===== config.mk =====
export PLATFORM = ihp-sg13g2
export DESIGN_NAME = gl_bram_arbiter_flat
export DESIGN_NICKNAME = d
export VERILOG_FILES = /design/src/rtl/gl_bram_arbiter_pkg.sv /design/src/rtl/gl_bram_arbiter_if.sv /design/src/rtl/gl_bram_arbiter_rr_pick.sv /design/src/rtl/gl_bram_arbiter.sv /design/src/flat_wrapper.sv
export SDC_FILE = /design/constraint.sdc
export NUM_CORES = 1
export LEC_CHECK = 0
export ABC_AREA = 0
export ABC_CLOCK_PERIOD_IN_PS = 1850
export CAP_MARGIN = 25
export CORE_MARGIN = 20
export CORE_UTILIZATION = 47
export CTS_CLUSTER_DIAMETER = 50
export DETAILED_ROUTE_END_ITERATION = 10
export DONT_BUFFER_PORTS = 1
export GPL_TIMING_DRIVEN = 0
export HOLD_SLACK_MARGIN = 0.12
export PLACE_DENSITY_LB_ADDON = 0.1
export SYNTH_ARGS = -nofsm -noshare
export SYNTH_HDL_FRONTEND = slang
export SYNTH_HIERARCHICAL = 1
export SYNTH_SLANG_ARGS = --single-unit

===== constraint.sdc =====
create_clock -name clk -period 1.85 [get_ports clk]
set_input_delay 0.185 -clock clk [delete_from_list [all_inputs] [get_ports clk]]
set_output_delay 0.185 -clock clk [all_outputs]
set_load 0.01 [all_outputs]

===== src/rtl/gl_bram_arbiter_pkg.sv =====
// Shared constants and types for the BRAM read arbiter.
package gl_bram_arbiter_pkg;

  localparam int NREQ_DEF      = 3;
  localparam int ADDR_STEP_DEF = 4;
  localparam int NLANES        = 4;

  // Requester slots
  localparam int REQ_DECODE = 0;
  localparam int REQ_MATRIX = 1;
  localparam int REQ_PDIV   = 2;

  typedef enum logic [0:0] {
    ST_IDLE  = 1'b0,
    ST_BURST = 1'b1
  } state_e;

endpackage


===== src/rtl/gl_bram_arbiter_if.sv =====
// Requester-side and BRAM-side bus of the arbiter.
interface gl_bram_arbiter_if
  import gl_bram_arbiter_pkg::*;
#(
  parameter int NREQ = NREQ_DEF
);

  logic [NREQ-1:0]              req;
  logic [NREQ-1:0][31:0]        req_addr;
  logic [NREQ-1:0][1:0]         req_len;
  logic [NREQ-1:0]              gnt;
  logic [31:0]                  bram_addr_out;
  logic [NLANES-1:0][31:0]      bram_read_in;
  logic [NLANES-1:0][31:0]      rd_data;
  logic [NREQ-1:0]              rd_valid;
  logic                         busy;

  // Arbiter side
  modport slave (
    input  req, req_addr, req_len, bram_read_in,
    output gnt, bram_addr_out, rd_data, rd_valid, busy
  );

  // Requesters + BRAM side
  modport master (
    output req, req_addr, req_len, bram_read_in,
    input  gnt, bram_addr_out, rd_data, rd_valid, busy
  );

endinterface


===== src/rtl/gl_bram_arbiter_rr_pick.sv =====
// Combinational round-robin pick: first active request after last_winner.
module gl_rr_pick #(
  parameter int NREQ = 3,
  parameter int IW   = (NREQ > 1) ? $clog2(NREQ) : 1
) (
  input  logic [NREQ-1:0] req,
  input  logic [IW-1:0]   last_winner,
  output logic [NREQ-1:0] winner
);

  logic          found;
  logic [IW-1:0] idx;

  // Scan slots last_winner+1 .. last_winner+NREQ (mod NREQ), keep the first hit
  always_comb begin
    winner = '0;
    found  = 1'b0;
    idx    = '0;
    for (int i = 1; i <= NREQ; i++) begin
      idx = IW'((int'(last_winner) + i) % NREQ);
      if (!found && req[idx]) begin
        winner[idx] = 1'b1;
        found       = 1'b1;
      end
    end
  end

endmodule


===== src/rtl/gl_bram_arbiter.sv =====
// Round-robin burst arbiter in front of a 4-lane BRAM read port.
// Address issue is a two-state FSM; returned data is tagged through a
// two-deep pipeline so beats still land on the issuing requester after
// a new burst has started.
module gl_bram_arbiter
  import gl_bram_arbiter_pkg::*;
#(
  parameter int NREQ      = NREQ_DEF,
  parameter int ADDR_STEP = ADDR_STEP_DEF
) (
  input  logic              clk,
  input  logic              rst_n,
  gl_bram_arbiter_if.slave  bus
);

  localparam int IW = (NREQ > 1) ? $clog2(NREQ) : 1;

  state_e                  state_q, state_d;
  logic [NREQ-1:0]         gnt_q, gnt_d;
  logic [31:0]             addr_q, addr_d;
  logic [1:0]              cnt_q, cnt_d;
  logic [IW-1:0]           lw_q, lw_d;
  // [0]: tag of beat whose BRAM data is on the lanes now; [1]: rd_valid
  logic [1:0][NREQ-1:0]    tag_pipe_q, tag_pipe_d;
  logic [NLANES-1:0][31:0] rd_q, rd_d;

  logic [NREQ-1:0]         pick_oh;
  logic [IW-1:0]           pick_idx;

  gl_rr_pick #(.NREQ(NREQ), .IW(IW)) u_pick (
    .req         (bus.req),
    .last_winner (lw_q),
    .winner      (pick_oh)
  );

  // One-hot winner to index for the address/length mux
  always_comb begin
    pick_idx = '0;
    for (int i = 0; i < NREQ; i++)
      if (pick_oh[i]) pick_idx = IW'(i);
  end

  // Arbitration and address-issue state machine
  always_comb begin
    state_d = state_q;
    gnt_d   = gnt_q;
    addr_d  = addr_q;
    cnt_d   = cnt_q;
    lw_d    = lw_q;
    case (state_q)
      ST_IDLE: begin
        gnt_d = '0;
        if (|bus.req) begin
          state_d = ST_BURST;
          gnt_d   = pick_oh;
          addr_d  = bus.req_addr[pick_idx];
          cnt_d   = bus.req_len[pick_idx];
          lw_d    = pick_idx;
        end
      end
      ST_BURST: begin
        if (cnt_q == '0) begin
          state_d = ST_IDLE;
          gnt_d   = '0;
        end else begin
          addr_d = addr_q + 32'(ADDR_STEP);
          cnt_d  = cnt_q - 2'd1;
        end
      end
      default: begin
        state_d = ST_IDLE;
        gnt_d   = '0;
      end
    endcase
  end

  // Return path: tag follows the address by two cycles; data held when idle
  always_comb begin
    tag_pipe_d[0] = (state_q == ST_BURST) ? gnt_q : '0;
    tag_pipe_d[1] = tag_pipe_q[0];
    rd_d          = (|tag_pipe_q[0]) ? bus.bram_read_in : rd_q;
  end

  // All state; reset discards any beats still in flight
  always_ff @(posedge clk or negedge rst_n) begin
    if (!rst_n) begin
      state_q    <= ST_IDLE;
      gnt_q      <= '0;
      addr_q     <= '0;
      cnt_q      <= '0;
      lw_q       <= IW'(NREQ - 1);
      tag_pipe_q <= '0;
      rd_q       <= '0;
    end else begin
      state_q    <= state_d;
      gnt_q      <= gnt_d;
      addr_q     <= addr_d;
      cnt_q      <= cnt_d;
      lw_q       <= lw_d;
      tag_pipe_q <= tag_pipe_d;
      rd_q       <= rd_d;
    end
  end

  assign bus.gnt           = gnt_q;
  assign bus.bram_addr_out = addr_q;
  assign bus.rd_data       = rd_q;
  assign bus.rd_valid      = tag_pipe_q[1];
  assign bus.busy          = (state_q == ST_BURST) | (|tag_pipe_q[0]);

endmodule

===== src/flat_wrapper.sv =====
// flat-port wrapper written by rule: the top's interface ports become plain ports
module gl_bram_arbiter_flat import gl_bram_arbiter_pkg::*;
#(
  parameter int NREQ      = NREQ_DEF,
  parameter int ADDR_STEP = ADDR_STEP_DEF
)
  (clk, rst_n, bus_req, bus_req_addr, bus_req_len, bus_bram_read_in, bus_gnt, bus_bram_addr_out, bus_rd_data, bus_rd_valid, bus_busy);
  gl_bram_arbiter_if #(.NREQ(NREQ)) bus_i ();
  input  logic clk;
  input  logic rst_n;
  input wire logic [$bits(bus_i.req)-1:0] bus_req;
  input wire logic [$bits(bus_i.req_addr)-1:0] bus_req_addr;
  input wire logic [$bits(bus_i.req_len)-1:0] bus_req_len;
  input wire logic [$bits(bus_i.bram_read_in)-1:0] bus_bram_read_in;
  output wire logic [$bits(bus_i.gnt)-1:0] bus_gnt;
  output wire logic [$bits(bus_i.bram_addr_out)-1:0] bus_bram_addr_out;
  output wire logic [$bits(bus_i.rd_data)-1:0] bus_rd_data;
  output wire logic [$bits(bus_i.rd_valid)-1:0] bus_rd_valid;
  output wire logic [$bits(bus_i.busy)-1:0] bus_busy;
  assign bus_i.req = bus_req;
  assign bus_i.req_addr = bus_req_addr;
  assign bus_i.req_len = bus_req_len;
  assign bus_i.bram_read_in = bus_bram_read_in;
  assign bus_gnt = bus_i.gnt;
  assign bus_bram_addr_out = bus_i.bram_addr_out;
  assign bus_rd_data = bus_i.rd_data;
  assign bus_rd_valid = bus_i.rd_valid;
  assign bus_busy = bus_i.busy;
  gl_bram_arbiter #(.NREQ(NREQ), .ADDR_STEP(ADDR_STEP)) u_core (.clk(clk), .rst_n(rst_n), .bus(bus_i));
endmodule

==> results of run 1 <==
## worst paths after layout
kind | end | depth (start not counted)
setup / recovery | u_core/bus.bram_addr_out[31] | 11
hold / removal | u_core/bus.bram_addr_out[28] | 0
setup reg to reg | u_core/bus.bram_addr_out[31] | 11
hold reg to reg | u_core/bus.rd_valid[0] | 0
max in group asynchronous | u_core/bus.bram_addr_out[12] | 5
min in group clk | u_core/bus.bram_addr_out[29] | 4
## area by class of cell
type                       count  area (um^2)  share of cell area, %
clock inverter                14         76.2                  0.381
timing repair buffer         214         3020                   15.1
inverter                      27          149                  0.744
multi-input combinational    485         6250                   31.3
buffer                        59          484                   2.42
clock buffer                  49         1500                   7.52
sequential                   174         8520                   42.6
## registers in the layout (all words and copies together) (netlist names)
register and cells:
u_core/state_q 1, u_core/lw_q 2, u_core/bus.bram_addr_out 32, u_core/bus.gnt 3
u_core/tag_pipe_d 3, u_core/cnt_q 2, u_core/bus.rd_data 128, u_core/bus.rd_valid 3
## metal layers
metal / GRT usage (%) / part of all wire, %
Metal2: 31.7 / 52
Metal3: 18.5 / 43
Metal4: 0.654 / 4.6
Metal5: 0 / 0
## synthesized netlist by cell type (15+ instances only)
| cell type | count | area share, % |
|---|---|---|
| sg13g2_dfrbpq_1 | 174 | 55 |
| sg13g2_inv_1 | 26 | 0.92 |
| sg13g2_nor2_1 | 36 | 1.7 |
| sg13g2_nand2_1 | 30 | 1.4 |
| sg13g2_o21ai_1 | 30 | 1.8 |
| sg13g2_buf_1 | 40 | 1.9 |
| sg13g2_mux2_1 | 173 | 20 |
| sg13g2_a21oi_1 | 34 | 2.0 |
| sg13g2_buf_2 | 15 | 0.88 |
| sg13g2_nand2b_1 | 25 | 1.5 |
| sg13g2_nand3_1 | 29 | 1.7 |
| sg13g2_and2_1 | 19 | 1.1 |
## cells by family (layout without fill, tap and decap cells)
family,Yosys count,count (layout),share of synthesized area (%)
AOI/OAI and AO/OA,86,86,5.62
buffers and inverters,86,363,4.11
DFF,174,174,55.3
and+or+nand+nor,223,223,14.3
xor gates and xnor gates,3,3,0.283
muxes,173,173,20.4
## timing repair
action	in CTS	in global routing
pin swaps	0	1
endpoints found under the setup margin	1	9
resized for setup	3	5
endpoints found under the hold margin	202	6
hold buffers	156	4
## worst max-delay path, stage by stage (launching register included)
cell and delay (ns):
sg13g2_dfrbpq_1 0.18, sg13g2_inv_1 0.07, sg13g2_and2_1 0.11, sg13g2_or2_1 0.08, sg13g2_a221oi_1 0.06, sg13g2_buf_2 0.14
sg13g2_inv_1 0.17, sg13g2_buf_1 0.16, sg13g2_buf_2 0.19, sg13g2_nand3_1 0.16, sg13g2_a221oi_1 0.19, sg13g2_nor4_2 0.07
## metrics by stage
stage | std cells | instance area (um^2) | hold slack [ns]
2_1_floorplan | 745 | 15400 | 0.193
3_3_place_gp | 745 | 15400 | 0.196
3_5_place_dp | 788 | 15700 | 0.203
4_1_cts | 1007 | 19800 | 0.121
5_1_grt | 1022 | 20000 | 0.122
6_report | 1022 | 20000 | -0.0295
## report_power, final
| part | total, mW | internal, mW | switching [mW] |
|---|---|---|---|
| Clock | 3.88 | 2.59 | 1.29 |
| Sequential | 9.39 | 7.80 | 1.59 |
| Combinational | 5.35 | 2.90 | 2.45 |
| Total | 18.6 | 13.3 | 5.33 |
==> results_dict.tcl, run 1 <==
set metrics [dict create \
    wl_metal2_um 24900 \
    worst_ir_drop_vdd_uv 8370 \
    cts_tree "built" \
    final_nets 1245 \
    dr_wl_metal4_um 2180 \
    finalWorstPathRequiredPeriod_ns 1.71 \
    placement.io_buffers 0 \
    final-setup-viol-count 0 \
    total_power_mw 18.6 \
    first_pass_iters 5 \
    failing_checks "hold timing, fanout limit" \
    grt.overflow.total 0 \
    ys_seq_elements 174 \
    cp_data_arrival_time_ns 1.95 \
    synthCells 745 \
    die_width_um 221 \
    worst-path-max-fanout 8 \
    cts_sinks 174 \
    synth.lib_cells_used.distinct 31 \
    final.setup_skew_ns 0.00972 \
    antenna_found_initial 0 \
    end_kind "flip-flop" \
    reg2reg_from "u_core/lw_q[1]" \
    final_setup_margin_ns 0.143 \
    grt_max_degree 105 \
    finalWeightedCongestion 0.615 \
    max_cap_viol_count 0 \
    post_drt_via_cell_ratio 7.06 \
    count_of_pins_over_their_slew_limit 0 \
    synthesis.area_um2 15400 \
    final_core_util_pct 62.4 \
    dr.first_iter.drc_count 431 \
    grt_setup_unrepaired "false" \
    tns_ns 0 \
    die_height_um 221 \
    clock_buffer_depth 3 \
    outcome "complete, but fails checks" \
    design.die.area_um2 48900 \
    clock_tree.htree_level_count 5 \
    clk_pin_slew_ns 0.03 \
    final-hold-violation-count 9 \
    area_growth_pct 29.9 \
    static-leakage-power_nw 941 \
    cts-root-buf "sg13g2_buf_8" \
    post-cts-setup-buffer-count 0 \
    design.core.area_um2 32100 \
    hold_path_class "input port to asynchronous set/reset pin" \
    dp_hpwl_um 33800 \
    synthesis.nets 980 \
    synth_ff_type "sg13g2_dfrbpq_1" \
    final.period_utilization_pct 92.3 \
    taps 0 \
    grtUsageTotal_pct 12.3 \
    most-common-layout-cells "174 x sg13g2_dfrbpq_1, 173 x sg13g2_mux2_1, 160 x sg13g2_dlygate4sd3_1, 87 x sg13g2_buf_1, 40 x sg13g2_inv_1" \
    syn_avg_cell_area_um2 20.7 \
    max_clock_freq_ghz 0.586 \
    grt_pass1_vias 7405 \
    final_common_cell "sg13g2_dfrbpq_1" \
    avgRoutedWirePerCell_um 46.7 \
    worst_setup_path_startpoint "u_core/lw_q[1]" \
    routed-via-count 7211 \
    insertion_delay_ns 0.37 \
    pwr_density_cell_nw_per_um2 930 \
    detailroute.wirelength.metal3_um 20700 \
    initial_utilization_pct 48.0 \
    antenna-diode-count 0 \
    worst-slew-pin-transition_ns 0.379 \
    number_of_max_fanout_violations_in_the_final_report 1 \
    worstPathRequired_ns 2.10 \
    critPathKind "flip-flop to flip-flop" \
    detail_route.drc_violations 0 \
    nFillCells 1471 \
    cts_buffers 49 \
    io_pins 402 \
    maxSlewHeadroom_pct 84.9 \
    wirelength_um 47700 \
    ys.warnings.count 5 \
    whs_ns -0.0295 \
    ys_seq_area_share_pct 55.3 \
    postRouteAntennaNets 0 \
    wire_length_of_the_first_global_routing_pass_um 65500 \
    post-place-ws_ns 0.0283 \
    regToRegSetupSlack_ns 0.14 \
    final_layout_size_suffix_gt1_share_pct 8.51 \
    row_count 47 \
    cp-start-kind "flip-flop" \
]
Power figures use the tool's default switching activity.
==> inputs of run 2 (changes only) <==
--- a/config.mk
+++ b/config.mk
@@ -6,7 +6,7 @@
 export NUM_CORES = 1
 export LEC_CHECK = 0
 export ABC_AREA = 0
-export ABC_CLOCK_PERIOD_IN_PS = 1850
+export ABC_CLOCK_PERIOD_IN_PS = 1900
 export CAP_MARGIN = 25
 export CORE_MARGIN = 20
 export CORE_UTILIZATION = 47
==> constraint.sdc (replaced) <==
create_clock -name clk -period 1.9 [get_ports clk]
set_input_delay 0.19 -clock clk [delete_from_list [all_inputs] [get_ports clk]]
set_output_delay 0.19 -clock clk [all_outputs]
set_load 0.01 [all_outputs]
==> run 2 against run 1 <==
The flow finishes with violations (fanout limit). Combinational power is 2% lower. Global-route usage increased by 0.30 points. Clock power down 2%. Clock skew barely moved. Die area unchanged. Cell count up 1.8%. Largest cell class unchanged. Utilization up 0.46 points. Worst setup slack got worse by 0.033 ns. Via count up 1.0%. Largest power group unchanged.
==> results_dict.tcl, run 2 (synthesis results as in run 1) <==
set metrics [dict create \
    outcome "complete, but fails checks" \
    failing_checks "fanout limit" \
    cp_top_family "buffers and inverters" \
    grtUsageTotal_pct 12.6 \
    maxSlewHeadroom_pct 84.8 \
    insertion_delay_ns 0.38 \
    dr_wl_metal4_um 2000 \
    dp_hpwl_um 33800 \
    antenna-diode-count 0 \
    worst-path-buf-inv 6 \
    static-leakage-power_nw 935 \
    wire_length_of_the_first_global_routing_pass_um 66800 \
    final_common_cell "sg13g2_dfrbpq_1" \
    area_growth_pct 30.9 \
    initial_utilization_pct 48.0 \
    cts-root-buf "sg13g2_buf_8" \
    final.setup_skew_ns 0.00982 \
    clock_tree.htree_level_count 5 \
    avgRoutedWirePerCell_um 47.0 \
    worst_ir_drop_vdd_uv 9260 \
    layoutNonFillerInstCount 1040 \
    worst_path_most_repeated_cell "sg13g2_buf_1" \
    worst-slew-pin-transition_ns 0.382 \
    count_of_pins_over_their_slew_limit 0 \
    critPathKind "flip-flop to primary output" \
    max_clock_freq_ghz 0.559 \
    path_cells "buf_2, inv_2, buf_1, buf_1, buf_1, buf_2, nand2_1" \
    wirelength_um 48900 \
    end_kind "primary output" \
    place_area_um2 15700 \
    cpMaxStageDelayCell "sg13g2_buf_1" \
    cp-start-kind "flip-flop" \
    cp_data_arrival_time_ns 1.60 \
    tns_ns 0 \
    grt_max_degree 49 \
    final-hold-violation-count 0 \
    placement.io_buffers 0 \
    routed-via-count 7284 \
    final_layout_size_suffix_gt1_share_pct 8.17 \
    first_pass_iters 5 \
    number_of_max_fanout_violations_in_the_final_report 1 \
    post_drt_via_cell_ratio 7.00 \
    worst_path_largest_cell_delay_ns 0.23 \
    taps 0 \
    place_inst 788 \
    final-setup-viol-count 0 \
    grt_pass1_vias 7432 \
    design.core.area_um2 32100 \
    cts_sinks 174 \
    most-common-layout-cells "174 x sg13g2_dfrbpq_1, 173 x sg13g2_mux2_1, 163 x sg13g2_dlygate4sd3_1, 103 x sg13g2_buf_1, 40 x sg13g2_inv_1" \
    antenna_found_initial 0 \
    largest_register_ffs 128 \
    final.period_utilization_pct 94.2 \
    clk_pin_slew_ns 0.03 \
    worstPathRequired_ns 1.71 \
    finalInstanceArea_um2 20200 \
    max_cap_viol_count 0 \
    finalWeightedCongestion 0.615 \
    cts_buffers 49 \
    final_nets 1263 \
    dr.first_iter.drc_count 437 \
    row_count 47 \
    design.die.area_um2 48900 \
    io_pins 402 \
    finalWorstPathRequiredPeriod_ns 1.79 \
    die_width_um 221 \
    total_power_mw 18.2 \
    detail_route.drc_violations 0 \
    postRouteAntennaNets 0 \
    worst-path-max-fanout 8 \
    clock_buffer_depth 3 \
    cts_tree "built" \
    grt_setup_unrepaired "false" \
    pwr_density_cell_nw_per_um2 901 \
    die_height_um 221 \
    wl_metal2_um 25500 \
    grt.overflow.total 0 \
    hold_path_class "input port to flip-flop" \
    detailroute.wirelength.metal3_um 21400 \
]
run 2: metrics by stage:
stage          worst slack [ns]  hold slack (ns)  utilization (%)
4_1_cts                  0.0149            0.122             62.1
6_report                  0.110            0.129             62.9
2_1_floorplan             0.585            0.193                -
3_3_place_gp              0.241            0.196             48.0
3_5_place_dp             0.0783            0.203             49.0
5_1_grt                  0.0169            0.129             62.9
run 2: cell type report:
type | count | area, um^2
plain buffers | 59 | 484
clock buffers | 49 | 1500
clock inverters | 14 | 76.2
fillers | 1454 | 11900
inverters | 27 | 149
multi-input cells | 485 | 6250
flip-flops and latches | 174 | 8520
repair buffers | 232 | 3170
run 2: worst register-to-register path, delay by kind of cell, from the launching register on:
| kind | cells | stage delay (ns) |
|---|---|---|
| AOI/OAI and AO/OA | 2 | 0.26 |
| buffers and inverters | 5 | 0.69 |
| DFF | 1 | 0.18 |
| and+or+nand+nor | 4 | 0.49 |
run 2: final timing paths:
check	startpoint	endpoint	slack, ns	cells after the start
worst max-delay path	u_core/state_q	bus_busy	0.11	7
worst min-delay path	bus_req_addr[91]	u_core/bus.bram_addr_out[27]	0.13	3
worst max register to register	u_core/lw_q[1]	u_core/bus.bram_addr_out[24]	0.16	11
worst min register to register	u_core/tag_pipe_d[3]	u_core/bus.rd_valid[0]	0.21	0
max in group asynchronous	rst_n	u_core/bus.rd_data[61]	0.39	5
min in group asynchronous	rst_n	u_core/bus.rd_data[76]	0.36	1
run 2: layer usage:
metal | GRT usage (%) | vias to the layer above | share of wire (%)
Metal3 | 19.2 | 248 | 44
Metal4 | 0.673 | 6 | 4.1
Metal1 | - | 3394 | -
Metal5 | 0 | - | 0.020
Metal2 | 32.1 | 3636 | 52
run 2: power by group:
group | switching, mW | internal [mW] | total [mW]
registers | 1.55 | 7.59 | 9.14
logic | 2.42 | 2.82 | 5.24
clock network | 1.27 | 2.52 | 3.79
run 2: what timing repair did:
item                                    in CTS  in global routing
endpoints found under the setup margin       1                  5
gates resized for setup                      1                  5
hold buffers                               161                  2
pin swaps                                    0                  1
setup buffers                                0                  0
hold endpoints to repair                   196                  2
